File: src/rtl/alu_share_arb_pkg.sv
// alu_pkg: shared ALU opcodes, arbiter FSM states and datapath widths.
package alu_pkg;
  localparam int DATA_W = 32;
  localparam int SEL_W = 4;
  localparam int ALU_OP_MAX = 4;
  typedef enum logic [3:0] {ADD = 4'd0, SUB = 4'd1, AND = 4'd2, OR = 4'd3, XOR = 4'd4} alu_op_e;
  typedef enum logic [1:0] {IDLE, EXEC, RESP} arb_state_e;
endpackage

File: src/rtl/alu_share_arb_rr_arbiter.sv
// rr_arbiter: combinational round-robin pick, lowest index at or above ptr wins with wrap.
module rr_arbiter #(
  parameter int NUM_REQ = 4,
  parameter int IW = $clog2(NUM_REQ)
) (
  input  logic [NUM_REQ-1:0] req,
  input  logic [IW-1:0]      ptr,
  output logic [NUM_REQ-1:0] gnt,
  output logic [IW-1:0]      gnt_idx,
  output logic               any_req
);
  always_comb begin
    gnt_idx = '0;
    gnt = '0;
    any_req = |req;
    for (int k = NUM_REQ - 1; k >= 0; k--)
      if (req[(int'(ptr) + k) % NUM_REQ]) gnt_idx = IW'((int'(ptr) + k) % NUM_REQ);
    gnt[gnt_idx] = any_req;
  end
endmodule

File: src/rtl/alu_share_arb.sv
// alu_share_arb: round-robin sharing of one external ALU; define ALU_SEL_CHECK_EN
// to flag selects above the last opcode with rsp_err and bypass the ALU cycle.
module alu_share_arb #(
  parameter int NUM_REQ = 4,
  parameter int DATA_W = alu_pkg::DATA_W,
  parameter int SEL_W = alu_pkg::SEL_W
) (
  input  logic                       clk,
  input  logic                       rst_n,
  input  logic [NUM_REQ-1:0]         req_valid,
  output logic [NUM_REQ-1:0]         req_ready,
  input  logic [NUM_REQ*SEL_W-1:0]   req_sel,
  input  logic [NUM_REQ*DATA_W-1:0]  req_a,
  input  logic [NUM_REQ*DATA_W-1:0]  req_b,
  output logic [SEL_W-1:0]           alu_sel,
  output logic [DATA_W-1:0]          alu_reg1,
  output logic [DATA_W-1:0]          alu_reg2,
  input  logic [DATA_W-1:0]          alu_out,
  output logic [NUM_REQ-1:0]         rsp_valid,
  input  logic [NUM_REQ-1:0]         rsp_ready,
  output logic [DATA_W-1:0]          rsp_data,
  output logic                       rsp_err,
  output logic                       busy
);
  import alu_pkg::*;
  localparam int IW = $clog2(NUM_REQ);
  arb_state_e state;
  logic [IW-1:0] rr_ptr, g, gnt_idx;
  logic [NUM_REQ-1:0] gnt;
  logic any_req;
  logic [SEL_W-1:0] w_sel;
  rr_arbiter #(.NUM_REQ(NUM_REQ), .IW(IW)) u_arb (
    .req(req_valid), .ptr(rr_ptr), .gnt(gnt), .gnt_idx(gnt_idx), .any_req(any_req)
  );
  assign w_sel = req_sel[gnt_idx*SEL_W +: SEL_W];
  // rst_n gating keeps req_ready low while reset is held, even with requests pending
  assign req_ready = (state == IDLE && rst_n) ? gnt : '0;
  assign busy = state != IDLE;
`ifndef ALU_SEL_CHECK_EN
  assign rsp_err = 1'b0;
`endif
  always_ff @(posedge clk or negedge rst_n) begin
    if (!rst_n) begin
      state <= IDLE;
      rr_ptr <= '0;
      g <= '0;
      alu_sel <= '0;
      alu_reg1 <= '0;
      alu_reg2 <= '0;
      rsp_data <= '0;
      rsp_valid <= '0;
`ifdef ALU_SEL_CHECK_EN
      rsp_err <= 1'b0;
`endif
    end else begin
      case (state)
        IDLE: if (any_req) begin
          g <= gnt_idx;
`ifdef ALU_SEL_CHECK_EN
          if (w_sel > SEL_W'(ALU_OP_MAX)) begin
            rsp_data <= '0;
            rsp_err <= 1'b1;
            rsp_valid <= gnt;
            state <= RESP;
          end else begin
            alu_sel <= w_sel;
            alu_reg1 <= req_a[gnt_idx*DATA_W +: DATA_W];
            alu_reg2 <= req_b[gnt_idx*DATA_W +: DATA_W];
            state <= EXEC;
          end
`else
          alu_sel <= w_sel;
          alu_reg1 <= req_a[gnt_idx*DATA_W +: DATA_W];
          alu_reg2 <= req_b[gnt_idx*DATA_W +: DATA_W];
          state <= EXEC;
`endif
        end
        EXEC: begin
          rsp_data <= alu_out;
`ifdef ALU_SEL_CHECK_EN
          rsp_err <= 1'b0;
`endif
          rsp_valid <= NUM_REQ'(1) << g;
          state <= RESP;
        end
        RESP: if (|(rsp_valid & rsp_ready)) begin
          rr_ptr <= (g == IW'(NUM_REQ - 1)) ? '0 : g + 1'b1;
          rsp_valid <= '0;
          state <= IDLE;
        end
        default: state <= IDLE;
      endcase
    end
  end
endmodule
File: config.mk
export PLATFORM = ihp-sg13g2
export DESIGN_NAME = alu_share_arb
export DESIGN_NICKNAME = d
export VERILOG_FILES = /design/src/rtl/alu_share_arb_pkg.sv /design/src/rtl/alu_share_arb_rr_arbiter.sv /design/src/rtl/alu_share_arb.sv
export SDC_FILE = /design/constraint.sdc
export NUM_CORES = 1
export LEC_CHECK = 0
export CORE_MARGIN = 24
export CORE_UTILIZATION = 40
export CTS_CLUSTER_DIAMETER = 150
export DETAILED_ROUTE_END_ITERATION = 7
export DONT_BUFFER_PORTS = 1
export GPL_TIMING_DRIVEN = 0
export PLACE_DENSITY = 0.65
export SLEW_MARGIN = 20
export SYNTH_ARGS = -nofsm -noshare
export SYNTH_HDL_FRONTEND = slang
export SYNTH_SLANG_ARGS = --single-unit
File: constraint.sdc
create_clock -name clk -period 1.6 [get_ports clk]
set_clock_uncertainty 0.15 [all_clocks]
set_input_delay 0.32 -clock clk [delete_from_list [all_inputs] [get_ports clk]]
set_output_delay 0.32 -clock clk [all_outputs]
set_load 0.1 [all_outputs]
Yosys cells after proc, flatten, opt, wreduce, memory -nomap -nowiden
Index checks and enable logic that the tools add are counted.
{ "word_totals": {"out_inout_bits": 110, "reg_bits": 110, "elab_cells": 70, "input_bits": 314} }
{ "classes": {"order_cmp": 6, "add_sub_neg": 4, "bitwise_logic": 5, "n_mux": 24, "shift": 4, "reduce_logical": 14, "eq_ne": 5} }
{ "ops": {"columns": ["cell", "count"], "rows": [
  ["$shiftx A128 B8 Y32", 2],
  ["$shiftx A16 B5 Y4", 1],
  ["$mux W2", 7],
  ["$lt A3 B4 Y1 const B", 3],
  ["$and A4 B4 Y4", 2],
  ["$bmux W1 S2", 4],
  ["$mux W1", 8],
  ["$mux W4", 2],
  ["$pmux W4 S2", 1],
  ["$reduce_and A2 Y1", 4],
  ["$reduce_or A4 Y1", 2],
  ["$lt A2 B3 Y1 const B", 2],
  ["$pmux W2 S3", 1],
  ["$reduce_or A2 Y1", 3],
  ["$add A2 B1 Y2 const B", 2],
  ["$add A2 B2 Y2 const B", 2],
  ["$eq A2 B2 Y1 const B", 2],
  ["$ne A2 B2 Y1 const B", 2],
  ["$reduce_bool A2 Y1", 2],
  ["$shl A1 B2 Y4 const A", 1],
  ["$and A1 B1 Y1 const A", 3],
  ["$demux W1 S2", 1],
  ["$eq A2 B1 Y1 const B", 1],
  ["$ge A2 B1 Y1 const B", 1],
  ["other kinds (2)", 3]
]} }

Logic depth before layout (Yosys ltp)
Gate-level depths: netlist of run 1.
{ "logic_depth": {"depth_word": 16, "mapped_depth": 10, "mapped_depth_nobuf": 6} }

By module
A second synthesis of run 1 with hierarchy kept.
{ "hier_totals": {"hier_cells": 377, "hier_area_um2": 11113.1} }
{ "by_module_without_submodules": {"columns": ["mod", "area_each_um2", "cells_per_inst", "n_inst", "seq_area_each_um2"], "rows": [
  ["alu_share_arb", 10792.0, 344, 1, 5388.8],
  ["rr_arbiter", 321.1, 33, 1, 0.0]
]} }

Least setup slack after synthesis of run 1
Ideal clock, no wire load.
{ "synth_timing": {"path_type": "in2out", "startpoint": "input port req_valid[2]", "endpoint": "output port req_ready[1]", "required_time_ps": 1130, "path_stages": 7, "t_arrival_ps": 1653, "path_buffers": 4, "slack_ps": -523, "cell_sequence": "buf_2 buf_4 a21o_1 a221oi_1 buf_2 buf_2 nor2b_1"} }
{ "synth_via": {"elab_chain_cells": 13, "word_cells_on_any_way": 23, "classes_between": "order compare (2); mux (18); bitwise (1); reduce/logical (2)"} }
{ "synth_lines": {"columns": ["item", "line", "rtl"], "rows": [
  ["from (decl)", "alu_share_arb.sv:10", "input logic [NUM_REQ-1:0] req_valid,"],
  ["$bmux W1 S2", "alu_share_arb_rr_arbiter.sv:17", "if (req[(int'(ptr) + k) % NUM_REQ]) gnt_idx = IW'((int'(ptr) + k) % NUM_REQ);"],
  ["$mux W1 (implied by the code) (2 in a row)", "alu_share_arb_rr_arbiter.sv:17", null],
  ["$mux W2 (4 in a row)", "alu_share_arb_rr_arbiter.sv:17", null],
  ["$lt A2 B3 Y1 (implied by the code) or $ge A2 B1 Y1 (tied branches)", "alu_share_arb_rr_arbiter.sv:18", "gnt[gnt_idx] = any_req;"],
  ["$logic_and A1 B1 Y1 (implied by the code)", "alu_share_arb_rr_arbiter.sv:18", null],
  ["$mux W1 (implied by the code)", "alu_share_arb_rr_arbiter.sv:18", null],
  ["$demux W1 S2", "alu_share_arb_rr_arbiter.sv:18", null],
  ["$and A4 B4 Y4 (no line) *", null, null],
  ["$mux W4 *", "alu_share_arb.sv:37", "assign req_ready = (state == IDLE && rst_n) ? gnt : '0;"],
  ["to (decl)", "alu_share_arb.sv:11", "output logic [NUM_REQ-1:0] req_ready,"]
]} }
Mark *: on every way between the ends. The rest lies on a longest branch, timed or not. The select of a mux whose other input is x is not followed.

Final worst setup path of run 1
{ "layout_timing": {"startpoint": "register rr_ptr[1]", "endpoint": "output port req_ready[2]"} }
{ "layout_via": {"elab_chain_cells": 14, "word_cells_on_any_way": 25, "classes_between": "add/sub (3); order compare (2); mux (18); bitwise (1); reduce/logical (1)"} }
{ "layout_lines": {"columns": ["item", "line", "rtl"], "rows": [
  ["from (decl)", "alu_share_arb.sv:28", "logic [IW-1:0] rr_ptr, g, gnt_idx;"],
  ["from (signal assigned)", "alu_share_arb.sv:87", "rr_ptr <= (g == IW'(NUM_REQ - 1)) ? '0 : g + 1'b1;"],
  ["$add A2 B2 Y2", "alu_share_arb_rr_arbiter.sv:17", null],
  ["$bmux W1 S2", "alu_share_arb_rr_arbiter.sv:17", null],
  ["$mux W1 (implied by the code) (2 in a row)", "alu_share_arb_rr_arbiter.sv:17", null],
  ["$mux W2 (3 in a row)", "alu_share_arb_rr_arbiter.sv:17", null],
  ["$mux W2 *", "alu_share_arb_rr_arbiter.sv:17", null],
  ["$lt A2 B3 Y1 (implied by the code) or $ge A2 B1 Y1 (tied branches)", "alu_share_arb_rr_arbiter.sv:18", null],
  ["$logic_and A1 B1 Y1 (implied by the code)", "alu_share_arb_rr_arbiter.sv:18", null],
  ["$mux W1 (implied by the code)", "alu_share_arb_rr_arbiter.sv:18", null],
  ["$demux W1 S2 *", "alu_share_arb_rr_arbiter.sv:18", null],
  ["$and A4 B4 Y4 (no line) *", null, null],
  ["$mux W4 *", "alu_share_arb.sv:37", null]
]} }
Marked as above.

==> qor.txt, run 1 <==
====================================================================================================
Startpoint class of the critical path                                                           flop
Leading cell types in the layout, fill and taps excluded                                sg13g2_nor2_1, sg13g2_buf_1, sg13g2_dfrbpq_1, sg13g2_mux2_1, sg13g2_a221oi_1
YS warnings                                                                                        1
Run status                                                                              finished, violations left
Cell types occupying the most area after synthesis                                      sg13g2_dfrbpq_1, sg13g2_mux2_1, sg13g2_nor2_1
FF/Latch Area                                                                               5400 um2
Static leakage                                                                               1170 nW
Count of buffers from port buffering                                                               0
Share of the synthesized area in compound gates (AO/OA/AOI/OAI)                                20.6%
CTS sink count                                                                                   110
Setup repair after global routing missed its margin                                              yes
Final routed DRC violation total                                                                   0
Fraction of synthesized cell area in xor and xnor cells                                       0.211%
Worst setup margin                                                                         -0.372 ns
Count of routing violations after the opening detailed-route iteration                           548
Total wire length                                                                           47100 um
Die Y-Extent                                                                                  233 um
Commonest non-fill, non-tap cell in the layout                                          sg13g2_nor2_1
Share of synthesized area spent on multiplexers                                                11.0%
Main combinational cell family by area after synthesis                                  compound AO/OA/AOI/OAI gates
Remaining global-route overflow                                                                    0
Clock root buffer master                                                                sg13g2_buf_8
Max-cap check violation count                                                                      0
HP Class                                                                                input port to async pin
Final number of hold-violating endpoints                                                          15
Routed wire per std cell                                                                     44.0 um
Final-layout setup total negative slack                                                     -8.01 ns
Count of inserted tapcells                                                                         0
Number of cell rows                                                                               48
Type of the worst setup path                                                            flop to output port
Number of distinct standard cells referenced by the synthesized netlist                           32
Ant. Diodes                                                                                        0
Portion of synthesized cell area occupied by the leading cell type                             39.2%
Power density of the placed cells                                                        1140 nW/um2
Worst-path fanout max                                                                              4
Post-layout min period                                                                       1.97 ns
Filler cells                                                                                    1860
Slew at the pin closest to its max-slew limit                                               0.480 ns
Crit path DAT                                                                                1.50 ns
Cell seen most often among critical-path stages                                         sg13g2_buf_8
Weighted congestion at the end of routability-driven global placement                          0.641
Post-Syn Instances                                                                               888
Length in cells of the worst reg-to-reg path                                                      14
Cell type with the largest total area after synthesis                                   sg13g2_dfrbpq_1
CTS tree                                                                                        done
Num CTS Buffers                                                                                   17
Horizontal extent of the die                                                                  233 um
Bufs on Longest Clock Path                                                                         2
Number of detailed-route iterations in the first pass                                              5
Routed vias/inst                                                                                7.00
Largest net degree at the start of global routing                                                114
Count of nets after finishing                                                                   1383
Setup crit end kind                                                                      output port
Required time worst endpoint                                                                 1.13 ns
Proportion of synthesized chip area in sequential cells                                        39.2%
Clk Latency, worst-skew pair                                                                 0.30 ns
H-tree depth reported by CTS                                                                       4
Share of synthesized cell area in and, or, nand and nor gates                                  20.1%
Area of combinational cells with multiple inputs                                            7160 um2
Critical path buffer and inverter count                                                            6
Post-synthesis net count                                                                        1202
Delay contributed by the slowest stage of the critical path                                  0.29 ns
Post-synthesis register bit count                                                                110
Minimum setup slack among reg-to-reg paths                                                  -0.21 ns
Total number of vias                                                                            7484
Failing checks                                                                          hold timing, fanout limit, setup timing
Relative area change from synthesis to final layout                                            25.2%
Reg-to-reg startpoint                                                                   rr_ptr[1]$_DFFE_PN0P_
Max Transition Viols Final                                                                         0
Metal2 routed wirelength after detailed routing                                             22700 um
Mean instance size in the synthesized netlist                                               15.5 um2
Half-perimeter wire length of the detailed placement result                                 37300 um
Initial Util                                                                                   40.9%
Area of the mapped netlist                                                                 13800 um2
Via count of the first global-routing pass                                                      7689
Largest delay share family, worst path                                                  buffers and inverters
Clock-pin slew reported for the worst setup and hold paths after clock tree synthesis        0.03 ns
Ratio of cells with drive above 1 in the final layout                                          13.7%
Metal3 WL post-DR                                                                           22500 um
IO Pins                                                                                          424
Core box area                                                                              33600 um2
Master of the slowest instance on the critical path                                     sg13g2_and3_2
Sequence of cells on the critical path                                                  buf_8 > buf_1 > buf_8 > buf_8 > xnor2_1 > a221oi_1 > buf_2 > buf_8 > and3_2
Worst hold slack across all endpoints                                                     -0.0106 ns
Number of max-fanout violations in the final report                                                1
Total Die Area                                                                             54500 um2
Overall track demand over capacity in global routing                                           11.0%
Initial antenna violation count                                                                    0
Max-slew headroom                                                                              80.9%
End of the worst register-to-register path                                              alu_reg1[2]$_DFFE_PN0P_
Final Setup Violations                                                                            62
Global-route wire length before repair                                                      65800 um
Maximum clock frequency                                                                      507 MHz
ANT nets after route                                                                               0
Maximum vdd drop                                                                            0.0143 V
Share of the clock period used by the worst path                                                123%
Wire length on Metal4                                                                        1880 um
====================================================================================================
## report_power, final
part	internal [mW]	switching, mW	total (mW)
combinational	3.48	3.15	6.63
sequential	5.62	5.00	10.6
clock	1.50	0.839	2.34
## registers in the layout, summed over array words and instances, names as in the netlist
register,cells
rsp_valid,4
g,2
state,2
rr_ptr,2
rsp_data,32
alu_sel,4
alu_reg1,32
alu_reg2,32
## repair_timing
action                                 CTS  global route
hold buffers                            32             3
setup endpoints to repair               75            76
setup buffers                           40            22
gates resized for setup                124            68
endpoints found under the hold margin   32             3
pin swaps                               30            22
## synthesized netlist by cell type
library cell / n
sg13g2_or2_1: 2
sg13g2_dfrbpq_1: 110
sg13g2_mux2_2: 1
sg13g2_xnor2_1: 1
sg13g2_tielo: 1
sg13g2_buf_8: 5
sg13g2_and2_1: 1
sg13g2_inv_1: 25
sg13g2_xor2_1: 1
sg13g2_inv_4: 1
sg13g2_nor2_1: 154
sg13g2_nand2b_1: 4
sg13g2_o21ai_1: 44
sg13g2_buf_2: 23
sg13g2_a21oi_1: 54
sg13g2_buf_16: 5
sg13g2_a221oi_1: 71
sg13g2_a22oi_1: 20
sg13g2_and3_1: 3
sg13g2_buf_4: 10
sg13g2_nor2b_2: 1
sg13g2_nor4_1: 1
sg13g2_nand2_1: 60
sg13g2_mux2_1: 82
sg13g2_nand3b_1: 19
sg13g2_nor2b_1: 21
sg13g2_nor3_1: 2
sg13g2_a21o_1: 55
sg13g2_buf_1: 52
sg13g2_nand2b_2: 1
sg13g2_nand3_1: 40
sg13g2_and4_1: 18
## stage by stage
stage / area, um2 / setup slack, ns / cells / util (%) / total power, mW
finish: 17200 / -0.372 / 1069 / 51.2 / 19.6
global route: 17200 / -0.438 / 1069 / 51.2 / 20.4
CTS: 16700 / -0.407 / 1051 / 49.8 / 19.2
detailed placement: 14500 / -0.938 / 968 / 43.2 / 16.1
global placement: 14000 / -0.373 / 888 / 41.5 / 15.7
floorplan: 14000 / -0.171 / 888 / - / 14.3
## layout make-up
class / count / area share (%)
Sequential cell: 110 / 31.3
Buffer: 87 / 7.55
Clock buffer: 17 / 4.35
Inverter: 26 / 0.874
Multi-Input combinational cell: 656 / 41.6
Clock inverter: 2 / 0.0632
Tie cell: 1 / 0.0421
Timing Repair Buffer: 170 / 14.2
## metal layers
layer | part of all wire [%] | global-route usage (%) | up-vias
Metal1 | - | - | 3644
Metal2 | 48 | 25.7 | 3609
Metal3 | 48 | 18.7 | 231
Metal4 | 4.0 | 0.591 | 0
Metal5 | 0 | 0 | -
## worst max-delay path by stage
stage | depth (start not counted) | slack (ns) | from | to
6_report | 9 | -0.37 | rr_ptr[1]$_DFFE_PN0P_ | req_ready[2]
3_3_place_gp | 7 | -0.37 | req_valid[1] | req_ready[1]
2_1_floorplan | 7 | -0.17 | req_valid[2] | req_ready[1]
3_5_place_dp | 10 | -0.94 | req_valid[3] | req_ready[1]
5_1_grt | 9 | -0.44 | rr_ptr[1]$_DFFE_PN0P_ | req_ready[2]
4_1_cts | 7 | -0.41 | rr_ptr[1]$_DFFE_PN0P_ | req_ready[1]
## logic make-up (layout without fill, tap and decap cells)
| logic type | Yosys count | in the layout |
|---|---|---|
| compound gates | 244 | 244 |
| simple gates | 327 | 327 |
| mux | 83 | 83 |
| other cells | 1 | 1 |
| buf+inv | 121 | 302 |
| flops | 110 | 110 |
| xor+xnor | 2 | 2 |
Note: power is estimated with default switching activity, not from simulation.
==> inputs of run 2 (changes only) <==
--- a/config.mk
+++ b/config.mk
@@ -5,6 +5,7 @@
 export SDC_FILE = /design/constraint.sdc
 export NUM_CORES = 1
 export LEC_CHECK = 0
+export CORE_ASPECT_RATIO = 0.8
 export CORE_MARGIN = 24
 export CORE_UTILIZATION = 40
 export CTS_CLUSTER_DIAMETER = 150
==> qor.txt, run 2 (same netlist as run 1, synthesis figures left out) <==
====================================================================================================
Run status                                                                              finished, violations left
Failing checks                                                                          hold timing, fanout limit, setup timing
CTS sink count                                                                                   110   unchanged
Leading cell types in the layout, fill and taps excluded                                sg13g2_nor2_1, sg13g2_buf_1, sg13g2_dfrbpq_1, sg13g2_mux2_1, sg13g2_a221oi_1
Power density of the placed cells                                                        1140 nW/um2   +0.40%
Die Y-Extent                                                                                  214 um   -8.4%
H-tree depth reported by CTS                                                                       4   unchanged
Required time worst endpoint                                                                 1.13 ns   about the same
Metal4 usage                                                                                  0.153%   -0.44 points
Startpoint class of the critical path                                                           flop
Total number of vias                                                                            7596   +1.5%
Count of buffers from port buffering                                                               0   unchanged
Maximum vdd drop                                                                            0.0219 V   +53%
Setup repair after global routing missed its margin                                              yes
Max-cap check violation count                                                                      0   unchanged
Worst-path fanout max                                                                              8   +4
ANT nets after route                                                                               0   unchanged
Final routed DRC violation total                                                                   0   unchanged
Clk Latency, worst-skew pair                                                                 0.31 ns   about the same
Max Transition Viols Final                                                                         0   unchanged
Slew at the pin closest to its max-slew limit                                               0.501 ns   +0.0210 ns
Total wire length                                                                           49000 um   +4.1%
Count of routing violations after the opening detailed-route iteration                           601   +9.7%
Core box area                                                                              33600 um2   about the same
Initial Util                                                                                   40.9%   about the same
Num CTS Buffers                                                                                   17   unchanged
Count of nets after finishing                                                                   1383   unchanged
Cells after DPL                                                                                  971   +0.31%
Bufs on Longest Clock Path                                                                         2   unchanged
Clock-pin slew reported for the worst setup and hold paths after clock tree synthesis        0.03 ns   about the same
Filler cells                                                                                    1871   +0.59%
Initial antenna violation count                                                                    0   unchanged
Post-placement cell area                                                                   14600 um2   +0.15%
IO Pins                                                                                          424   unchanged
Global-route Metal2 utilization                                                                25.4%   -0.31 points
Via count of the first global-routing pass                                                      7964   +3.6%
Number of max-fanout violations in the final report                                                1   unchanged
Overall track demand over capacity in global routing                                           11.5%   +0.46 points
Layout Cell Area excl Fill                                                                 17200 um2   -0.16%
Routed wire per std cell                                                                     45.9 um   +4.1%
Global route hottest layer                                                                    Metal2
Share of the clock period used by the worst path                                                120%   -3.1 points
Leading registers by flop count                                                         alu_reg1 x32, alu_reg2 x32, rsp_data x32
Relative area change from synthesis to final layout                                            25.0%
Horizontal extent of the die                                                                  255 um   +9.4%
FF/Latch Area                                                                               5400 um2   about the same
CTS tree                                                                                        done
Routed vias/inst                                                                                7.11   +1.5%
Post-layout min period                                                                       1.92 ns   -0.0493 ns
Max-slew headroom                                                                              80.0%   -0.84 points
Global routing usage on Metal3                                                                 20.9%   +2.3 points
Number of detailed-route iterations in the first pass                                              4   -1
Worst setup margin                                                                         -0.323 ns   +0.0493 ns
Final Setup Violations                                                                            69   +11%
Crit path DAT                                                                                1.45 ns   -0.05 ns
Final number of hold-violating endpoints                                                           5   -10
Ratio of cells with drive above 1 in the final layout                                          13.9%   +0.28 points
Final-layout setup total negative slack                                                     -8.39 ns   -0.381 ns
Largest net degree at the start of global routing                                                114   unchanged
DP Worst Slack                                                                             -0.934 ns   +0.00411 ns
HP Class                                                                                input port to async pin
Type of the worst setup path                                                            flop to output port
Weighted congestion at the end of routability-driven global placement                          0.636   -0.75%
Number of cell rows                                                                               43   -10%
Setup crit end kind                                                                      output port
Post-route non-filler standard cell count                                                       1069   unchanged
Ant. Diodes                                                                                        0   unchanged
Total Die Area                                                                             54600 um2   +0.20%
Count of inserted tapcells                                                                         0   unchanged
Commonest non-fill, non-tap cell in the layout                                          sg13g2_nor2_1
Area of combinational cells with multiple inputs                                            7150 um2   -0.10%
Worst hold slack across all endpoints                                                     -0.0110 ns   -0.000333 ns
Half-perimeter wire length of the detailed placement result                                 38700 um   +3.7%
Remaining global-route overflow                                                                    0   unchanged
Global-route wire length before repair                                                      68400 um   +3.9%
Maximum clock frequency                                                                      520 MHz   +2.6%
Clock root buffer master                                                                sg13g2_buf_8
Static leakage                                                                               1170 nW   -0.15%
====================================================================================================
## run 2: path summary, 6_finish.rpt
check / start / cells after the start / end / slack [ns]
max: rr_ptr[1]$_DFFE_PN0P_ / 6 / req_ready[1] / -0.32
min: rst_n / 0 / rsp_data[26]$_DFFE_PN0P_ / -0.01
max reg2reg: rr_ptr[1]$_DFFE_PN0P_ / 16 / alu_reg2[22]$_DFFE_PN0P_ / -0.30
min reg2reg: g[1]$_DFFE_PN0P_ / 2 / rsp_valid[3]$_DFFE_PN0P_ / 0.18
max in group asynchronous: rst_n / 1 / rsp_data[27]$_DFFE_PN0P_ / 0.90
min in group clk: req_a[33] / 2 / alu_reg1[1]$_DFFE_PN0P_ / 0.05
## run 2: where the power goes
part | internal (mW) | switching [mW] | total [mW]
Sequential | 5.62 | 5.04 | 10.7
Clock | 1.50 | 0.860 | 2.36
Combinational | 3.43 | 3.19 | 6.61
## run 2: through the flow
stage          util [%]  power, mW  hold WS (ns)
6_report           51.1       19.6       -0.0110
5_1_grt            51.1       20.4        0.0157
4_1_cts            50.3       19.4       0.00278
3_5_place_dp       43.3       16.1         0.169
3_3_place_gp       41.5       15.7         0.165
2_1_floorplan         -       14.3         0.148
## run 2: cell type report
class / instances / area share [%]
Buffer: 86 / 7.22
Clock buffer: 17 / 4.36
Clock inverter: 2 / 0.0633
Inverter: 26 / 0.897
Multi-Input combinational cell: 656 / 41.6
Sequential cell: 110 / 31.4
Tie cell: 1 / 0.0422
Timing Repair Buffer: 171 / 14.5
## run 2: routing by layer
layer   wire length [um]  up-vias
Metal5                72        -
Metal4              1700        6
Metal3             24400      266
Metal2             22900     3691
Metal1                 -     3633
## run 2: worst max-delay path: stages, from the launching register on
cell and delay (ns):
sg13g2_dfrbpq_2 0.20, sg13g2_buf_16 0.08, sg13g2_a21o_1 0.10, sg13g2_a221oi_1 0.14
sg13g2_buf_2 0.15, sg13g2_buf_16 0.08, sg13g2_nor2b_2 0.39
## run 2: what timing repair did
| action | CTS | global route |
|---|---|---|
| setup endpoints to repair | 73 | 75 |
| pin swaps | 18 | 22 |
| setup buffers | 44 | 29 |
| gates resized for setup | 131 | 51 |
| endpoints found under the hold margin | 33 | 2 |
| hold buffers | 33 | 1 |
| gates cloned | 0 | 0 |
==> inputs of run 3 (changes only) <==
--- a/config.mk
+++ b/config.mk
@@ -8,6 +8,7 @@
 export CORE_ASPECT_RATIO = 0.8
 export CORE_MARGIN = 24
 export CORE_UTILIZATION = 40
+export CTS_BUF_LIST = sg13g2_buf_8
 export CTS_CLUSTER_DIAMETER = 150
 export DETAILED_ROUTE_END_ITERATION = 7
 export DONT_BUFFER_PORTS = 1
==> qor.txt, run 3 (same netlist as run 1, synthesis figures left out) <==
====================================================================================================
Initial antenna violation count                                                                    0   unchanged
Clock root buffer master                                                                sg13g2_buf_8
Routed wire per std cell                                                                     46.5 um   +1.5%
Commonest non-fill, non-tap cell in the layout                                          sg13g2_nor2_1
Total Die Area                                                                             54600 um2   unchanged
End of the worst register-to-register path                                              alu_reg2[18]$_DFFE_PN0P_
Maximum vdd drop                                                                            0.0264 V   +21%
Core box area                                                                              33600 um2   unchanged
Count of nets after finishing                                                                   1342   -3.0%
Leading registers by flop count                                                         alu_reg1 x32, alu_reg2 x32, rsp_data x32
Global-route wire length before repair                                                      66400 um   -2.9%
Count of routing violations after the opening detailed-route iteration                           583   -3.0%
H-tree depth reported by CTS                                                                       4   unchanged
ANT nets after route                                                                               0   unchanged
Static leakage                                                                               1200 nW   +1.9%
Initial Util                                                                                   40.9%   unchanged
Count of inserted tapcells                                                                         0   unchanged
FF/Latch Area                                                                               5400 um2   unchanged
Via count of the first global-routing pass                                                      7825   -1.7%
Clock-pin slew reported for the worst setup and hold paths after clock tree synthesis        0.04 ns   about the same
Crit path DAT                                                                                1.43 ns   -0.02 ns
HP Class                                                                                input port to async pin
Final number of hold-violating endpoints                                                           0   -5
Ratio of cells with drive above 1 in the final layout                                          14.3%   +0.36 points
Max Transition Viols Final                                                                         0   unchanged
Routed vias/inst                                                                                7.22   +1.6%
Share of the clock period used by the worst path                                                119%   -1.4 points
Type of the worst setup path                                                            flop to output port
Leading cell types in the layout, fill and taps excluded                                sg13g2_nor2_1, sg13g2_buf_1, sg13g2_dfrbpq_1, sg13g2_mux2_1, sg13g2_a221oi_1
Power density of the placed cells                                                        1140 nW/um2   about the same
Post-cts hold buffer count                                                                         0   -100%
Filler cells                                                                                    1930   +3.2%
CTS tree                                                                                        done
Number of max-fanout violations in the final report                                                1   unchanged
Setup repair after global routing missed its margin                                              yes
Run status                                                                              finished, violations left
CTS sink count                                                                                   110   unchanged
Final-layout setup total negative slack                                                     -3.61 ns   +4.78 ns
Remaining global-route overflow                                                                    0   unchanged
Half-perimeter wire length of the detailed placement result                                 38700 um   unchanged
Sum of internal, switching and leakage power                                                 19.0 mW   -3.4%
Startpoint class of the critical path                                                           flop
Count of buffers from port buffering                                                               0   unchanged
Length in cells of the worst reg-to-reg path                                                      14   -2
Post-layout min period                                                                       1.90 ns   -0.0221 ns
Max-slew headroom                                                                              79.7%   -0.30 points
Cells after DPL                                                                                  971   unchanged
Num CTS Buffers                                                                                   17   unchanged
Die Y-Extent                                                                                  214 um   unchanged
Layout Cell Area excl Fill                                                                 16600 um2   -3.4%
Total wire length                                                                           47800 um   -2.4%
Maximum clock frequency                                                                      526 MHz   +1.2%
Setup crit end kind                                                                      output port
Final routed DRC violation total                                                                   0   unchanged
Clk Latency, worst-skew pair                                                                 0.24 ns   -0.07 ns
Ant. Diodes                                                                                        0   unchanged
Final Setup Violations                                                                            42   -39%
Failing checks                                                                          fanout limit, setup timing
Horizontal extent of the die                                                                  255 um   unchanged
Post-route non-filler standard cell count                                                       1028   -3.8%
Weighted congestion at the end of routability-driven global placement                          0.636   unchanged
Largest net degree at the start of global routing                                                114   unchanged
Slew at the pin closest to its max-slew limit                                               0.508 ns   +0.00749 ns
Minimum setup slack among reg-to-reg paths                                                  -0.13 ns   +0.17 ns
Number of cell rows                                                                               43   unchanged
Bufs on Longest Clock Path                                                                         2   unchanged
Area of combinational cells with multiple inputs                                            7170 um2   +0.20%
Max-cap check violation count                                                                      0   unchanged
Required time worst endpoint                                                                 1.13 ns   about the same
Worst-path fanout max                                                                              8   unchanged
Post-placement cell area                                                                   14600 um2   unchanged
Relative area change from synthesis to final layout                                            20.8%
DP Worst Slack                                                                             -0.934 ns   unchanged
IO Pins                                                                                          424   unchanged
Number of detailed-route iterations in the first pass                                              5   +1
Total number of vias                                                                            7418   -2.3%
Worst setup margin                                                                         -0.301 ns   +0.0221 ns
Overall track demand over capacity in global routing                                           11.2%   -0.29 points
Reg-to-reg startpoint                                                                   rr_ptr[1]$_DFFE_PN0P_
====================================================================================================
==> run 3: cell types whose count changed in the layout (fill, tap and decap cells not counted), sizes merged <==
cell         delta
dlygate4sd3    -34
buf             -7
==> run 3: final cells by class <==
| cell class | instances | area share, % |
|---|---|---|
| multi-input cells | 656 | 43.1 |
| flip-flops and latches | 110 | 32.5 |
| repair buffers | 131 | 13.0 |
| plain buffers | 85 | 7.96 |
| clock buffers | 17 | 2.41 |
| inverters | 26 | 0.906 |
| clock inverters | 2 | 0.0655 |
| tie cells | 1 | 0.0437 |
==> run 3: metrics by stage <==
step | util [%] | hold slack (ns)
after global placement | 41.5 | 0.165
after global routing | 49.4 | 0.0264
after detailed placement | 43.3 | 0.169
final | 49.4 | 0.0447
after CTS | 48.1 | 0.0386
after floorplan | - | 0.148
==> run 3: critical path: stages, from the launching register on <==
cell and delay (ns):
sg13g2_dfrbpq_2 0.21, sg13g2_buf_16 0.09, sg13g2_and2_2 0.12, sg13g2_buf_8 0.09
sg13g2_nand3b_1 0.08, sg13g2_nand3_1 0.06, sg13g2_buf_4 0.11, sg13g2_buf_16 0.07
sg13g2_buf_16 0.06, sg13g2_and3_2 0.29
==> run 3: worst max path at each step <==
stage                          start           end
2_1_floorplan           req_valid[2]  req_ready[1]
3_3_place_gp            req_valid[1]  req_ready[1]
3_5_place_dp            req_valid[3]  req_ready[1]
4_1_cts        rr_ptr[1]$_DFFE_PN0P_  req_ready[0]
5_1_grt         state[1]$_DFFE_PN0P_  req_ready[0]
6_report       rr_ptr[1]$_DFFE_PN0P_  req_ready[0]
==> run 3: what timing repair did <==
action	4_1_cts	5_1_grt
pin swaps	32	39
setup buffers	45	15
resized for setup	146	77
endpoints found under the setup margin	73	73
endpoints found under the hold margin	0	0
==> run 3: per-layer routing <==
layer	up-vias	routed length, um	GRT usage, %
Metal1	3558	-	-
Metal3	268	24300	20.7
Metal4	5	1860	0.266
Metal2	3587	21700	24.2
Metal5	-	33	0
==> run 3: power breakdown <==
group	internal [mW]	switching, mW	total [mW]
sequential	5.61	5.02	10.6
clock	0.781	0.736	1.52
combinational	3.60	3.21	6.81
